**src/rtl/block_pkg.sv**
```systemverilog
`default_nettype none
// +--------------------------------------------------------------------------+
// | Module      : block_pkg                                                  |
// | Description : Shared block type and assembler state encoding.            |
// | Revision    : 1.0                                                        |
// +--------------------------------------------------------------------------+
package block_pkg;

    localparam int BLOCK_BYTES = 16;

    typedef logic [BLOCK_BYTES-1:0][7:0] block_t;

    typedef enum logic [1:0] {
        ST_IDLE    = 2'd0,
        ST_COLLECT = 2'd1,
        ST_HOLD    = 2'd2
    } asm_state_t;

endpackage
`default_nettype wire

```
**src/rtl/assemble_block.sv**
```systemverilog
`default_nettype none
// +--------------------------------------------------------------------------+
// | Module      : assemble_block                                             |
// | Description : Packs NUM_BYTES serial bytes into one block with a         |
// |               valid/ready hand-off to the block-wide datapath.           |
// | Revision    : 1.0                                                        |
// +--------------------------------------------------------------------------+
module assemble_block
    import block_pkg::*;
#(
    parameter int NUM_BYTES = BLOCK_BYTES
) (
    input  logic                      clk_in,
    input  logic                      rst_in,
    input  logic                      start_in,
    input  logic [7:0]                byte_in,
    input  logic                      byte_valid_in,
    output logic                      request_out,
    output logic [NUM_BYTES-1:0][7:0] block_out,
    output logic                      block_valid_out,
    input  logic                      block_ready_in,
    output logic                      busy_out,
    output logic                      overrun_out
);

    localparam int CNT_W = $clog2(NUM_BYTES) + 1;
    localparam int IDX_W = $clog2(NUM_BYTES);
    localparam logic [CNT_W-1:0] LAST_IDX = CNT_W'(NUM_BYTES - 1);

    asm_state_t                r_state;
    asm_state_t                w_next;
    logic [CNT_W-1:0]          r_count;
    logic [NUM_BYTES-1:0][7:0] r_block;
    logic                      r_overrun;

    logic w_start_accept;
    logic w_accept_byte;
    logic w_last_byte;

    // A start is honoured from IDLE, or from HOLD only together with ready.
    assign w_start_accept = start_in &&
                            ((r_state == ST_IDLE) ||
                             ((r_state == ST_HOLD) && block_ready_in));
    assign w_accept_byte  = (r_state == ST_COLLECT) && byte_valid_in;
    assign w_last_byte    = w_accept_byte && (r_count == LAST_IDX);

    always_comb begin
        w_next = r_state;
        case (r_state)
            ST_IDLE: begin
                if (start_in) begin
                    w_next = ST_COLLECT;
                end
            end
            ST_COLLECT: begin
                if (w_last_byte) begin
                    w_next = ST_HOLD;
                end
            end
            ST_HOLD: begin
                if (block_ready_in) begin
                    w_next = start_in ? ST_COLLECT : ST_IDLE;
                end
            end
            default: w_next = ST_IDLE;
        endcase
    end

    always_ff @(posedge clk_in) begin
        if (!rst_in) begin
            r_state   <= ST_IDLE;
            r_count   <= '0;
            r_block   <= '0;
            r_overrun <= 1'b0;
        end else begin
            r_state <= w_next;
            if (w_start_accept) begin
                r_count   <= '0;
                r_block   <= '0;
                r_overrun <= 1'b0;
            end else begin
                if (w_accept_byte) begin
                    r_block[r_count[IDX_W-1:0]] <= byte_in;
                    r_count <= w_last_byte ? '0 : r_count + CNT_W'(1);
                end
                if (byte_valid_in && (r_state != ST_COLLECT)) begin
                    r_overrun <= 1'b1;
                end
            end
        end
    end

    assign request_out     = (r_state == ST_COLLECT);
    assign block_valid_out = (r_state == ST_HOLD);
    assign busy_out        = (r_state != ST_IDLE);
    assign block_out       = r_block;
    assign overrun_out     = r_overrun;

endmodule
`default_nettype wire
```
**config.mk**
```make
export PLATFORM = ihp-sg13g2
export DESIGN_NAME = assemble_block
export DESIGN_NICKNAME = d
export VERILOG_FILES = /design/src/rtl/block_pkg.sv /design/src/rtl/assemble_block.sv
export SDC_FILE = /design/constraint.sdc
export NUM_CORES = 1
export LEC_CHECK = 0
export BUFFER_PORTS_ARGS = -buffer_cell sg13g2_buf_2
export CORE_MARGIN = 22
export CORE_UTILIZATION = 50
export CTS_CLUSTER_DIAMETER = 30
export DETAILED_ROUTE_END_ITERATION = 10
export PLACE_DENSITY = 0.74
export SLEW_MARGIN = 20
export SYNTH_ARGS = -nofsm -noshare
export SYNTH_HDL_FRONTEND = slang
export SYNTH_SLANG_ARGS = --single-unit
```
**constraint.sdc**
```tcl
create_clock -name clk_in -period 1.35 [get_ports clk_in]
set_clock_uncertainty 0.2 [all_clocks]
set_input_delay 0.0675 -clock clk_in [delete_from_list [all_inputs] [get_ports clk_in]]
set_output_delay 0.0675 -clock clk_in [all_outputs]
set_load 0.02 [all_outputs]
```
**ihp-sg13g2_excerpts/config.mk**
```make
# From ihp-sg13g2/config.mk (excerpt)
# The design's config.mk overrides what is set with ?=.
export DONT_USE_CELLS += \
sg13g2_lgcp_1 \
sg13g2_sighold \
sg13g2_slgcp_1 \
sg13g2_dfrbp_2
export IO_PLACER_V ?= Metal2
export IO_PLACER_H ?= Metal3
export MIN_ROUTING_LAYER    ?= Metal2
export MAX_ROUTING_LAYER    ?= Metal5
```
**ihp-sg13g2_excerpts/tech.lef**
```lef
# From ihp-sg13g2/lef/sg13g2_tech.lef (excerpt)
LAYER Metal1
  TYPE ROUTING ;
  DIRECTION HORIZONTAL ;
  PITCH 0.42 ;
  WIDTH 0.16 ;
END Metal1
LAYER Metal2
  TYPE ROUTING ;
  DIRECTION VERTICAL ;
  PITCH 0.48 ;
  WIDTH 0.20 ;
END Metal2
LAYER Metal3
  TYPE ROUTING ;
  DIRECTION HORIZONTAL ;
  PITCH 0.42 ;
  WIDTH 0.20 ;
END Metal3
LAYER Metal4
  TYPE ROUTING ;
  DIRECTION VERTICAL ;
  PITCH 0.48 ;
  WIDTH 0.20 ;
END Metal4
LAYER Metal5
  TYPE ROUTING ;
  DIRECTION HORIZONTAL ;
  PITCH 0.42 ;
  WIDTH 0.20 ;
END Metal5
# From ihp-sg13g2/lef/sg13g2_stdcell.lef (excerpt)
SITE CoreSite
  CLASS CORE ;
  SIZE 0.48 BY 3.78 ;
END CoreSite
```
**ihp-sg13g2_excerpts/setRC.tcl**
```tcl
# From ihp-sg13g2/setRC.tcl (excerpt)
# Resistance in kohm and capacitance in pF, per um of wire. Final timing uses extracted values instead.
set_layer_rc -layer Metal2 -resistance 2.53519E-03 -capacitance 1.69121E-04
set_layer_rc -layer Metal3 -resistance 1.54329E-03 -capacitance 1.82832E-04
set_layer_rc -layer Metal4 -resistance 6.31424E-04 -capacitance 1.66454E-04
set_layer_rc -layer Metal5 -resistance 6.84051E-04 -capacitance 8.57431E-05
set_wire_rc -signal -resistance 2.07259E-03 -capacitance 1.73072E-04
set_wire_rc -clock -resistance 2.48603E-03 -capacitance 1.44812E-04
```
**ihp-sg13g2_excerpts/cells.lib**
```liberty
/* Excerpt of the cell library that the flow read, with its values unchanged. Cells: for some kinds
   of gate, the type with the most total area after synthesis of run 1. Some cells of the worst
   setup path after synthesis of run 1 are included. Some of that path's arcs have their delay
   table, in full. Other cells, attributes and tables are omitted. */
/* ihp-sg13g2/lib/sg13g2_stdcell_typ_1p20V_25C.lib */
library (sg13g2_stdcell_typ_1p20V_25C) {
  delay_model : table_lookup;
  capacitive_load_unit (1,pf);
  leakage_power_unit : "1pW";
  time_unit : "1ns";
  voltage_unit : "1V";
  nom_temperature : 25;
  nom_voltage : 1.2;
  operating_conditions (sg13g2_stdcell_typ_1p20V_25C) {
    process : 1;
    temperature : 25;
    voltage : 1.2;
  }
  lu_table_template (TIMING_DELAY_7x7ds1) {
    variable_1 : input_net_transition;
    variable_2 : total_output_net_capacitance;
  }
  cell (sg13g2_a21oi_1) {
    area : 9.072;
    cell_leakage_power : 114.477;
    pin (Y) {
      direction : "output";
      function : "!((A1*A2)+B1)";
    }
    pin (A1) {
      direction : "input";
      capacitance : 0.00301392;
    }
    pin (A2) {
      direction : "input";
      capacitance : 0.00304949;
    }
    pin (B1) {
      direction : "input";
      capacitance : 0.00287829;
    }
  }
  cell (sg13g2_and3_2) {
    area : 12.7008;
    pin (X) {
      direction : "output";
      function : "(A*B*C)";
      timing () {
        related_pin : "B";
        timing_sense : positive_unate;
        timing_type : combinational;
        cell_rise (TIMING_DELAY_7x7ds1) {
          index_1 ("0.0186, 0.0966, 0.174, 0.3294, 0.6408, 1.263, 2.5074");
          index_2 ("0.001, 0.0468, 0.078, 0.1296, 0.216, 0.36, 0.6");
          values ( \
            "0.121094, 0.210044, 0.255274, 0.32805, 0.448608, 0.648675, 0.982184", \
            "0.153584, 0.242931, 0.288392, 0.361214, 0.481827, 0.681967, 1.01656", \
            "0.179479, 0.270298, 0.315952, 0.388795, 0.509439, 0.709676, 1.04321", \
            "0.220003, 0.314374, 0.360346, 0.433504, 0.554166, 0.754666, 1.08818", \
            "0.280307, 0.381701, 0.428512, 0.500585, 0.62096, 0.820976, 1.15489", \
            "0.364509, 0.480918, 0.528895, 0.600924, 0.720674, 0.920686, 1.25366", \
            "0.480071, 0.618376, 0.672422, 0.747682, 0.869313, 1.06818, 1.39952" \
          );
        }
      }
    }
    pin (A) {
      direction : "input";
      capacitance : 0.00255446;
    }
    pin (B) {
      direction : "input";
      capacitance : 0.00252396;
    }
    pin (C) {
      direction : "input";
      capacitance : 0.00252784;
    }
  }
  cell (sg13g2_buf_8) {
    area : 23.5872;
    pin (X) {
      direction : "output";
      function : "A";
      timing () {
        related_pin : "A";
        timing_sense : positive_unate;
        timing_type : combinational;
        cell_rise (TIMING_DELAY_7x7ds1) {
          index_1 ("0.0186, 0.0966, 0.174, 0.3294, 0.6408, 1.263, 2.5074");
          index_2 ("0.001, 0.1872, 0.312, 0.5184, 0.864, 1.44, 2.4");
          values ( \
            "0.0558704, 0.128711, 0.172578, 0.244419, 0.365035, 0.565099, 0.898737", \
            "0.0936785, 0.167695, 0.211413, 0.283443, 0.403843, 0.604508, 0.938082", \
            "0.118276, 0.194256, 0.23788, 0.309986, 0.430223, 0.630608, 0.964049", \
            "0.153844, 0.234287, 0.277558, 0.348997, 0.468887, 0.668695, 1.00243", \
            "0.202884, 0.292883, 0.335451, 0.406911, 0.526009, 0.725633, 1.05896", \
            "0.269509, 0.377137, 0.419155, 0.489546, 0.608051, 0.806617, 1.13888", \
            "0.359444, 0.487487, 0.536873, 0.606497, 0.725066, 0.923544, 1.25452" \
          );
        }
      }
    }
    pin (A) {
      direction : "input";
      capacitance : 0.00856578;
    }
  }
  cell (sg13g2_dfrbpq_1) {
    area : 48.9888;
    cell_leakage_power : 510.516;
    pin (Q) {
      direction : "output";
      function : "IQ";
    }
    pin (CLK) {
      direction : "input";
      capacitance : 0.00276968;
    }
    pin (D) {
      direction : "input";
      capacitance : 0.00141962;
    }
    pin (RESET_B) {
      direction : "input";
      capacitance : 0.00508666;
    }
    ff (IQ,IQN) {
      clear : "RESET_B'";
      clocked_on : "CLK";
      next_state : "D";
    }
  }
  cell (sg13g2_mux2_1) {
    area : 18.144;
    cell_leakage_power : 246.339;
    pin (X) {
      direction : "output";
      function : "(!S*A0)+(S*A1)";
    }
    pin (A0) {
      direction : "input";
      capacitance : 0.00278055;
    }
    pin (A1) {
      direction : "input";
      capacitance : 0.00288461;
    }
    pin (S) {
      direction : "input";
      capacitance : 0.00505031;
    }
  }
  cell (sg13g2_nand3_1) {
    area : 9.072;
    pin (Y) {
      direction : "output";
      function : "!(A*B*C)";
      timing () {
        related_pin : "B";
        timing_sense : negative_unate;
        timing_type : combinational;
        cell_fall (TIMING_DELAY_7x7ds1) {
          index_1 ("0.0186, 0.0966, 0.174, 0.3294, 0.6408, 1.263, 2.5074");
          index_2 ("0.001, 0.0234, 0.039, 0.0648, 0.108, 0.18, 0.3");
          values ( \
            "0.0533148, 0.188643, 0.281644, 0.435409, 0.692412, 1.12095, 1.83511", \
            "0.0793009, 0.223065, 0.316535, 0.470481, 0.727995, 1.15692, 1.87092", \
            "0.0964369, 0.254611, 0.349713, 0.504202, 0.761771, 1.19054, 1.9057", \
            "0.119542, 0.308527, 0.411013, 0.569884, 0.82877, 1.25777, 1.97299", \
            "0.151558, 0.395689, 0.514605, 0.689952, 0.960926, 1.39386, 2.10871", \
            "0.19783, 0.52577, 0.675432, 0.886294, 1.19177, 1.65365, 2.38264", \
            "0.268195, 0.709684, 0.911292, 1.18024, 1.55747, 2.09096, 2.88425" \
          );
        }
      }
    }
    pin (A) {
      direction : "input";
      capacitance : 0.00287977;
    }
    pin (B) {
      direction : "input";
      capacitance : 0.00300949;
    }
    pin (C) {
      direction : "input";
      capacitance : 0.00297917;
    }
  }
}
```
---- Use of the excerpt's cells after synthesis of run 1 ----
instances and area
  cell                           number  area (um^2)
  dfrbpq_1                       136     6662.5
  mux2_1                         120     2177.3
  a21oi_1                        134     1215.6
  buf_8                          20      471.7
  nand3_1                        9       81.6
  and3_2                         1       12.7
  types not in the excerpt (25)  260     2420.4
  total                          680     13041.9

---- Worst setup path after synthesis of run 1, arc by arc ----
No wires, ideal clock.
start of the path
  kind .................................... reg-to-reg
  clock arrival at the launching flip-flop .. 0.0000 ns
arcs
  cell      arc       edges         input transition (ns)  fanout  load (pF)  cell delay (ns)
  dfrbpq_1  CLK to Q  rise to rise  0.0000                 1       0.0173     0.1948
  buf_16    A to X    rise to rise  0.0798                 8       0.0262     0.0906
  and3_2    B to X    rise to rise  0.0234                 1       0.0087     0.1380
  buf_8     A to X    rise to rise  0.0454                 7       0.0360     0.0826
  buf_16    A to X    rise to rise  0.0324                 10      0.0313     0.0686
  nand3_1   B to Y    rise to fall  0.0224                 1       0.0036     0.0700
  buf_4     A to X    fall to fall  0.0574                 8       0.0400     0.1083
  mux2_1    S to X    fall to rise  0.0457                 1       0.0014     0.1284
at the end point
  arrival ................................. 0.8814 ns
  required time ........................... 1.0319 ns
  path slack .............................. 0.1504 ns

==> results.yml, run 1 <==
timing:
  report.final.setup_viol: 0
  max_freq_mhz: 783
  timing.final.crit_period_ns: 1.28
  setup_repair_after_global_routing_missed_its_margin: "false"
  final_clock_period_utilization_by_the_worst_path_pct: 94.6
  maxSlewHeadroom_pct: 90.4
  drv_fanout: 1
  postLayoutSetupSlackWorst_ns: 0.0728
  drv_slew: 0
  worst_pin_slew_ns: 0.242
  final-hold-violation-count: 0
power:
  power_per_cell_area_nw_per_um2: 636
  irDropWorstVdd_mv: 22.4
  totalPowerFinal_w: 0.0109
  leakage_power_figure_nw: 650
critical_path:
  worst-path-buf-inv: 3
  setup.worst_path.class: "reg2reg"
  timing.critical_path.max_delay_family: "buffers and inverters"
  timing.critical_path.to_type: "register"
  critical_path.cell_chain: "nor2b_2 > buf_8 > buf_1 > a21oi_2 > buf_1 > mux2_1"
  worstPathArrival_ns: 1.33
  timing.critical_path.from_type: "register"
  worst-endpoint-required_ns: 1.40
  cp_slowest_stage_delay_ns: 0.20
  cpMostUsedCell: "sg13g2_buf_1"
  critical_path.slowest_cell: "sg13g2_dfrbpq_1"
  critical_path_peak_fanout: 8
  regToRegSetupSlack_ns: 0.07
die:
  die-height_um: 206
  floorplan.die_area_um2: 42200
  rows: 42
  taps: 0
  start_util_pct: 50.9
  io-pin-count: 145
  dieWidth_um: 206
  core_area_um2: 25600
cells_and_area:
  post_route_cells_drive_above_1_share_pct: 26.0
  finish.net_count: 1077
  instances_no_fill: 1070
  diodes: 0
  syn2layout_area_growth_pct: 31.1
placement:
  pre_cts_ws_ns: -0.00817
  dpl.cell_count: 998
  detailed_place_hpwl_um: 22400
  place.gp.congestion: 0.540
  buffer_ports.inserted: 144
synth:
  synth_largest_type_area_fraction_pct: 51.1
  synth_simple_gate_area_share_pct: 11.5
  ys_seq_elements: 136
  yosys-top-cells-area: "sg13g2_dfrbpq_1, sg13g2_mux2_1, sg13g2_a21oi_1, sg13g2_nand2_1, sg13g2_buf_8"
  synthesized_area_fraction_occupied_by_ao_oa_aoi_and_oai_cells_pct: 11.1
  average_instance_area_after_synthesis_um2: 19.2
  seq_area_frac_synth_pct: 51.1
  yosysWarningCount: 1
  synth_area_leader_cell: "sg13g2_dfrbpq_1"
  synth_xor_xnor_area_share_pct: 0.111
  muxShareOfSynthArea_pct: 16.7
  largest_family_of_logic_cells_by_synthesized_area: "multiplexers"
  synth.lib_cells_used.distinct: 31
  netlist_area_um2: 13000
  cell_count_after_synthesis: 680
detailed_routing:
  drt.antenna.violating_nets: 0
  route.detailed.wl_per_inst_um: 27.4
  drt-vias-per-instance: 5.47
  drc_errors: 0
  route.vias.total: 5848
  dr.first_iter.drc_count: 265
  dr.pass1.iters: 5
  totalWireLength_um: 29400
global_route:
  first_global_vias: 6121
  grt_overflow: 0
  initial_antenna_violation_count: 0
  grt_start_max_net_pins: 17
  grtUsageTotal_pct: 9.27
  grt_first_pass_wirelength_um: 43800
cts:
  max-clock-path-buffers: 3
  ctsHtreeMaxLevel: 5
  clock_sink_count: 136
  clock-root-buffer: "sg13g2_buf_8"
  number_of_cts_inserted_buffers: 49
  clkLatencyLatePin_ns: 0.37
  clkTransAtPathRegs_ns: 0.02
  cts_tree: "built"
hold_path:
  worstHoldPathType: "in2reg"
run:
  cap_viol_max_count: 0
run_status:
  outcome: "finished with violations"
  failed_checks: "fanout limit"
-- worst min-delay path: cells and delay by family --
kind	cells	cell delay, ns
buffers and inverters	2	0.44
AOI/OAI and AO/OA	1	0.06
and+or+nand+nor	1	0.04
-- cell type report --
cell class                 count  area [µm²]
clock inverter                 8        43.5
tie                          136         987
timing repair buffer         281        2740
sequential                   136        6660
fill                        1259        8500
inverter                       4        21.8
clock buffer                  49        1500
multi-input combinational    456        5140
-- stage by stage --
step | util (%) | TNS (ns) | cell area, µm² | hold WS, ns
floorplan | - | 0 | 14000 | -0.0198
global placement | 59.7 | 0 | 15300 | 0.0658
detailed placement | 59.7 | -0.00817 | 15300 | 0.0664
CTS | 66.5 | 0 | 17000 | 0.0533
global route | 66.8 | 0 | 17100 | 0.0714
finish | 66.8 | 0 | 17100 | 0.0783
-- worst paths after layout --
kind	startpoint	to	cells past startpoint
worst max-delay path	r_state[0]	block_out[92]	6
worst min-delay path	byte_in[7]	block_out[23]	4
worst max register to register	r_state[0]	block_out[92]	6
worst min register to register	r_count[4]	r_count[4]	1
-- power breakdown --
part	total, W	internal, W	switching (W)
sequential	0.00548	0.00548	0.00000540
combinational	0.000400	0.000140	0.000260
clock	0.00500	0.00353	0.00147
-- synthesized netlist by cell type, drive strengths merged --
| library cell | n |
|---|---|
| nor4 | 1 |
| nor2b | 5 |
| nand2 | 129 |
| nand3b | 9 |
| mux2 | 120 |
| and2 | 1 |
| dfrbpq | 136 |
| a21oi | 142 |
| and3 | 1 |
| nor2 | 5 |
| buf | 83 |
| o21ai | 12 |
| nand4 | 9 |
| nand2b | 6 |
| a21o | 1 |
| inv | 4 |
| or2 | 1 |
| tiehi | 1 |
| and4 | 1 |
| or4 | 1 |
| xnor2 | 1 |
| nand3 | 9 |
| or3 | 2 |
-- layout by cell type (no fill, tap or decap) --
cell type	netlist	routed
sg13g2_a21oi_1	134	134
sg13g2_buf_8	20	44
sg13g2_tiehi	1	136
sg13g2_dfrbpq_1	136	135
sg13g2_nand2b_1	5	5
sg13g2_inv_1	4	12
sg13g2_nor2_1	3	3
sg13g2_dfrbpq_2	0	1
sg13g2_and4_1	1	1
sg13g2_nor4_2	1	1
sg13g2_mux2_1	120	120
sg13g2_or2_2	1	1
sg13g2_nand3_1	9	9
sg13g2_a21oi_2	8	8
sg13g2_or3_1	2	2
sg13g2_buf_16	2	16
sg13g2_buf_1	8	57
sg13g2_nand4_1	9	9
sg13g2_dlygate4sd3_1	0	12
sg13g2_xnor2_1	1	1
sg13g2_buf_4	20	9
sg13g2_a21o_1	1	1
sg13g2_nand2_1	129	129
sg13g2_o21ai_1	12	12
sg13g2_or4_1	1	1
sg13g2_nor2b_2	2	2
sg13g2_buf_2	33	192
sg13g2_nand2b_2	1	1
sg13g2_nand3b_1	9	9
sg13g2_nor2_2	2	2
sg13g2_and2_1	1	1
sg13g2_nor2b_1	3	3
sg13g2_and3_2	1	1
-- logic make-up after synthesis --
kind of cell / count (synthesis)
AND/OR/NAND/NOR: 180
AO/OA/AOI/OAI: 155
flip-flops: 136
multiplexers: 120
buffers and inverters: 87
XOR/XNOR: 1
other: 1
-- metal layers --
layer	GRT usage (%)	up-vias	wire, µm
Metal5	0	-	6
Metal4	0	2	665
Metal1	-	3082	-
Metal2	22.8	2633	15200
Metal3	15.2	131	13500
-- sequential cells by signal, indices dropped and copies added (netlist names) --
signal	count
r_count	5
overrun_out	1
block_out	128
r_state	2
-- repair_timing --
item | in CTS | in global routing
hold buffers | 12 | 0
pin swaps | 0 | 3
gates cloned | 0 | 0
setup buffers | 0 | 3
setup endpoints to repair | 2 | 33
resized for setup | 1 | 9
hold endpoints to repair | 131 | 0
Power figures use the tool's default switching activity.
==> run 2: changes to the inputs <==
CORE_MARGIN = unset   (was 22)
PLACE_DENSITY = 0.84   (was 0.74)
==> results.yml, run 2 (synthesis gave the netlist of run 1 again) <==
run_status:
  outcome: "finished with violations"
  failed_checks: "fanout limit"
timing:
  setup_repair_after_global_routing_missed_its_margin: "false"
  report.final.setup_viol: 0
  final_clock_period_utilization_by_the_worst_path_pct: 95.2
  timing.final.crit_period_ns: 1.28
  drv_fanout: 1
  worst_pin_slew_ns: 0.233
  setup_tns_ns: 0
  final-hold-violation-count: 0
  maxSlewHeadroom_pct: 90.7
  max_freq_mhz: 778
  drv_slew: 0
critical_path:
  timing.critical_path.from_type: "register"
  critical_path.slowest_cell: "sg13g2_dfrbpq_1"
  timing.critical_path.max_delay_family: "buffers and inverters"
  critical_path_peak_fanout: 8
  worst-endpoint-required_ns: 1.41
  cp_slowest_stage_delay_ns: 0.24
  critical_path.cell_chain: "nor2b_1 > buf_1 > nand3b_1 > buf_2 > mux2_1"
  regToRegSetupSlack_ns: 0.07
  setup.worst_path.class: "reg2reg"
  timing.critical_path.to_type: "register"
  worstPathArrival_ns: 1.34
  worst-path-buf-inv: 2
  rr_worst_depth: 5
  number_of_cells_on_the_critical_path: 5
cells_and_area:
  diodes: 0
  area_of_the_multi_input_gates_um2: 5140
  syn2layout_area_growth_pct: 31.4
  finish.net_count: 1077
  layout.cells.most_common_list: "sg13g2_buf_2, sg13g2_tiehi, sg13g2_dfrbpq_1"
  layout.filler_cells: 1178
  post_route_cells_drive_above_1_share_pct: 25.2
  instances_no_fill: 1070
  final_core_utilization_pct: 67.2
  largest_register_ffs: 128
  seqCellArea_um2: 6660
  stdcell_area_um2: 17100
  layout.cells.most_common: "sg13g2_buf_2"
cts:
  clkLatencyLatePin_ns: 0.36
  number_of_cts_inserted_buffers: 49
  clkTransAtPathRegs_ns: 0.03
  cts_tree: "built"
  clock_sink_count: 136
  ctsHtreeMaxLevel: 5
  clock-root-buffer: "sg13g2_buf_8"
  max-clock-path-buffers: 3
detailed_routing:
  route.vias.total: 5893
  dr.pass1.iters: 4
  dr.first_iter.drc_count: 385
  route.detailed.wl_per_inst_um: 26.7
  drt.antenna.violating_nets: 0
  totalWireLength_um: 28600
  drt-vias-per-instance: 5.51
  drc_errors: 0
hold_path:
  worstHoldPathType: "in2reg"
  hold_depth: 4
die:
  core_area_um2: 25500
  rows: 42
  start_util_pct: 51.1
  taps: 0
  die-height_um: 197
  io-pin-count: 145
  floorplan.die_area_um2: 38600
  dieWidth_um: 197
global_route:
  grt_first_pass_wirelength_um: 43900
  initial_antenna_violation_count: 0
  grt_start_max_net_pins: 17
  grtUsageTotal_pct: 9.96
  grt_overflow: 0
  first_global_vias: 6210
power:
  totalPowerFinal_w: 0.0109
  irDropWorstVdd_mv: 19.1
  power_per_cell_area_nw_per_um2: 636
  leakage_power_figure_nw: 663
placement:
  buffer_ports.inserted: 144
  place.gp.congestion: 0.523
  dpl.cell_count: 1000
  detailed_place_hpwl_um: 21800
  dpl-instance-area_um2: 15400
run:
  cap_viol_max_count: 0
-- run 2: changes by cell type in the layout (fill, tap and decap cells not counted) --
cell	delta
sg13g2_buf_1	+8
sg13g2_buf_2	-13
sg13g2_buf_8	+3
sg13g2_buf_4	+2
-- run 2: what timing repair did --
| action | CTS | global route |
|---|---|---|
| hold endpoints to repair | 136 | 0 |
| endpoints found under the setup margin | 0 | 30 |
| resized for setup | 0 | 4 |
| hold buffers | 12 | 0 |
| setup buffers | 0 | 1 |
-- run 2: final cells by class --
cell class                 instances  share of cell area [%]
sequential                       136                    38.9
timing repair buffer             281                    16.2
clock buffer                      49                    8.77
clock inverter                     8                   0.254
multi-input combinational        456                    30.0
inverter                           4                   0.127
tie                              136                    5.76
-- run 2: where the power goes --
| group | switching, W | internal [W] |
|---|---|---|
| Clock | 0.00148 | 0.00353 |
| Combinational | 0.000257 | 0.000152 |
| Sequential | 0.00000627 | 0.00548 |
| Total | 0.00174 | 0.00916 |
-- run 2: per-layer routing --
| layer | wire length, µm | global-route usage [%] | share of wire [%] | vias to the layer above |
|---|---|---|---|---|
| Metal2 | 15600 | 25.6 | 54 | 2712 |
| Metal5 | 0 | 0 | 0 | - |
| Metal1 | - | - | - | 3076 |
| Metal3 | 12400 | 15.1 | 43 | 105 |
| Metal4 | 636 | 0.218 | 2.2 | 0 |
-- run 2: path summary, 6_finish.rpt --
kind,from,to
max,r_count[0],block_out[15]
min,byte_in[0],block_out[16]
max reg2reg,r_count[0],block_out[15]
min reg2reg,r_count[4],r_count[4]
-- run 2: worst register-to-register path: cells and delay by family, from the launching register on --
family	cells	stage delay [ns]
buffers and inverters	2	0.32
AND/OR/NAND/NOR	2	0.26
flip-flops	1	0.24
multiplexers	1	0.16
-- run 2: stage by stage --
stage                     setup WS, ns  hold slack, ns
after floorplan                  0.150         -0.0198
after global placement          0.0693          0.0607
after detailed placement        0.0168          0.0619
after CTS                      0.00158          0.0528
after global routing           0.00408         0.00521
final                           0.0653          0.0571
==> run 3: changes to the inputs <==
CORE_ASPECT_RATIO = 1.5   (was unset)
==> results.yml, run 3 (synthesis gave the netlist of run 1 again) <==
detailed_routing:
  route.detailed.wl_per_inst_um: 27.0
  drt-vias-per-instance: 5.53
  drt.antenna.violating_nets: 0
  dr.pass1.iters: 4
  drc_errors: 0
  totalWireLength_um: 29400
  route.vias.total: 6025
  dr.first_iter.drc_count: 379
hold_path:
  hold_crit_start: "byte_in[4]"
  hold_depth: 4
  worst_hold_path.endpoint: "block_out[20]"
  worstHoldPathType: "in2reg"
cells_and_area:
  syn2layout_area_growth_pct: 33.9
  layout.filler_cells: 1167
  largest_register_ffs: 128
  post_route_cells_drive_above_1_share_pct: 25.9
  layout.cells.most_common: "sg13g2_buf_2"
  layout.cells.most_common_list: "sg13g2_buf_2, sg13g2_tiehi, sg13g2_dfrbpq_1"
  finish.net_count: 1097
  diodes: 0
run:
  cap_viol_max_count: 0
power:
  cell_internal_pwr_w: 0.00918
  leakage_power_figure_nw: 634
  portion_of_total_power_attributed_to_sequential_cells_pct: 50.1
  total_switching_power_w: 0.00176
  totalPowerFinal_w: 0.0109
  power_per_cell_area_nw_per_um2: 626
  irDropWorstVdd_mv: 7.48
  power.combinational.fraction_pct: 4.1
  switching_share_pct: 16.1
  clockPowerShare_pct: 45.8
die:
  core_area_um2: 25400
  taps: 0
  start_util_pct: 51.4
  io-pin-count: 145
  die-height_um: 233
  floorplan.die_area_um2: 38800
  dieWidth_um: 167
  rows: 51
global_route:
  first_global_vias: 6147
  initial_antenna_violation_count: 0
  grt_first_pass_wirelength_um: 44500
  grt_overflow: 0
  grt_start_max_net_pins: 17
  grtUsageTotal_pct: 10.2
critical_path:
  critical_path_peak_fanout: 8
  rr_worst_depth: 6
  timing.critical_path.max_delay_family: "buffers and inverters"
  regToRegSetupSlack_ns: 0.03
  critical_path.cell_chain: "buf_1 > nor2b_2 > buf_4 > a21oi_2 > buf_8 > mux2_1"
  setup.worst_path.class: "reg2reg"
  timing.critical_path.from_type: "register"
  worst-path-buf-inv: 3
  worst-endpoint-required_ns: 1.39
  worstReg2RegStart: "r_state[0]"
  rr_endpoint: "block_out[125]"
  cp_slowest_stage_delay_ns: 0.18
  timing.critical_path.to_type: "register"
  worstPathArrival_ns: 1.36
  critical_path.slowest_cell: "sg13g2_dfrbpq_1"
run_status:
  failed_checks: "fanout limit"
  outcome: "finished with violations"
cts:
  clock-root-buffer: "sg13g2_buf_8"
  number_of_cts_inserted_buffers: 49
  clkTransAtPathRegs_ns: 0.03
  clkLatencyLatePin_ns: 0.36
  max-clock-path-buffers: 3
  cts_tree: "built"
  ctsHtreeMaxLevel: 5
  clock_sink_count: 136
timing:
  timing.final.crit_period_ns: 1.32
  worst_pin_slew_ns: 0.201
  drv_fanout: 1
  postLayoutSetupSlackWorst_ns: 0.0294
  drv_slew: 0
  maxSlewHeadroom_pct: 92.0
  max_freq_mhz: 757
  setup_repair_after_global_routing_missed_its_margin: "true"
  report.final.setup_viol: 0
  final_clock_period_utilization_by_the_worst_path_pct: 97.8
  final-hold-violation-count: 0
placement:
  buffer_ports.inserted: 144
  pre_cts_ws_ns: -0.0470
  place.gp.congestion: 0.537
  detailed_place_hpwl_um: 21500
## run 3: per-layer routing
layer / wire length, µm / track usage (%) / vias to the layer above
Metal1: - / - / 3123
Metal2: 16100 / 27.1 / 2758
Metal3: 12500 / 15.0 / 144
Metal4: 752 / 0 / 0
Metal5: 0 / 0 / -
## run 3: power groups by stage
stage                     clock network (W)  registers [W]  logic [W]
after floorplan                           0        0.00553   0.000255
after global placement                    0        0.00552   0.000381
after detailed placement                  0        0.00552   0.000384
after CTS                           0.00504        0.00548   0.000411
after global routing                0.00524        0.00548   0.000488
final                               0.00501        0.00548   0.000447
## run 3: stage by stage
step	hold WS [ns]	util [%]	cell area, µm²	setup TNS (ns)	cells
floorplan	-0.0198	-	14000	0	815
global placement	0.0633	61.2	15500	-0.152	1009
detailed placement	0.0592	61.2	15500	-0.345	1009
CTS	0.0710	68.2	17300	0	1081
global route	0.0724	68.9	17500	-0.419	1090
finish	0.0790	68.9	17500	0	1090
## run 3: layout make-up
class | instances | area (µm²) | area share, %
timing repair buffer | 301 | 3090 | 17.7
clock inverter | 8 | 43.5 | 0.249
sequential | 136 | 6660 | 38.2
inverter | 4 | 21.8 | 0.125
tie | 136 | 987 | 5.65
multi-input combinational | 456 | 5160 | 29.5
clock buffer | 49 | 1500 | 8.61
## run 3: how the worst max path moves through the flow
| stage | startpoint | endpoint | slack [ns] | depth (start not counted) |
|---|---|---|---|---|
| floorplan | r_state[0] | block_out[80] | 0.15 | 7 |
| global placement | r_count[1] | block_out[74] | -0.02 | 3 |
| detailed placement | r_count[1] | block_out[78] | -0.05 | 3 |
| CTS | r_state[0] | request_out | 0.006 | 5 |
| global route | r_state[0] | request_out | -0.05 | 5 |
| finish | r_state[0] | block_out[125] | 0.03 | 6 |
## run 3: timing repair
item,CTS,global route
setup buffers,3,9
hold buffers,12,0
endpoints found under the setup margin,35,81
hold endpoints to repair,136,0
gates cloned,0,0
resized for setup,2,24
pin swaps,0,3
## run 3: worst register-to-register path: stages (launching register included)
cell	delay, ns
sg13g2_dfrbpq_1	0.18
sg13g2_buf_1	0.10
sg13g2_nor2b_2	0.16
sg13g2_buf_4	0.17
sg13g2_a21oi_2	0.14
sg13g2_buf_8	0.14
sg13g2_mux2_1	0.12
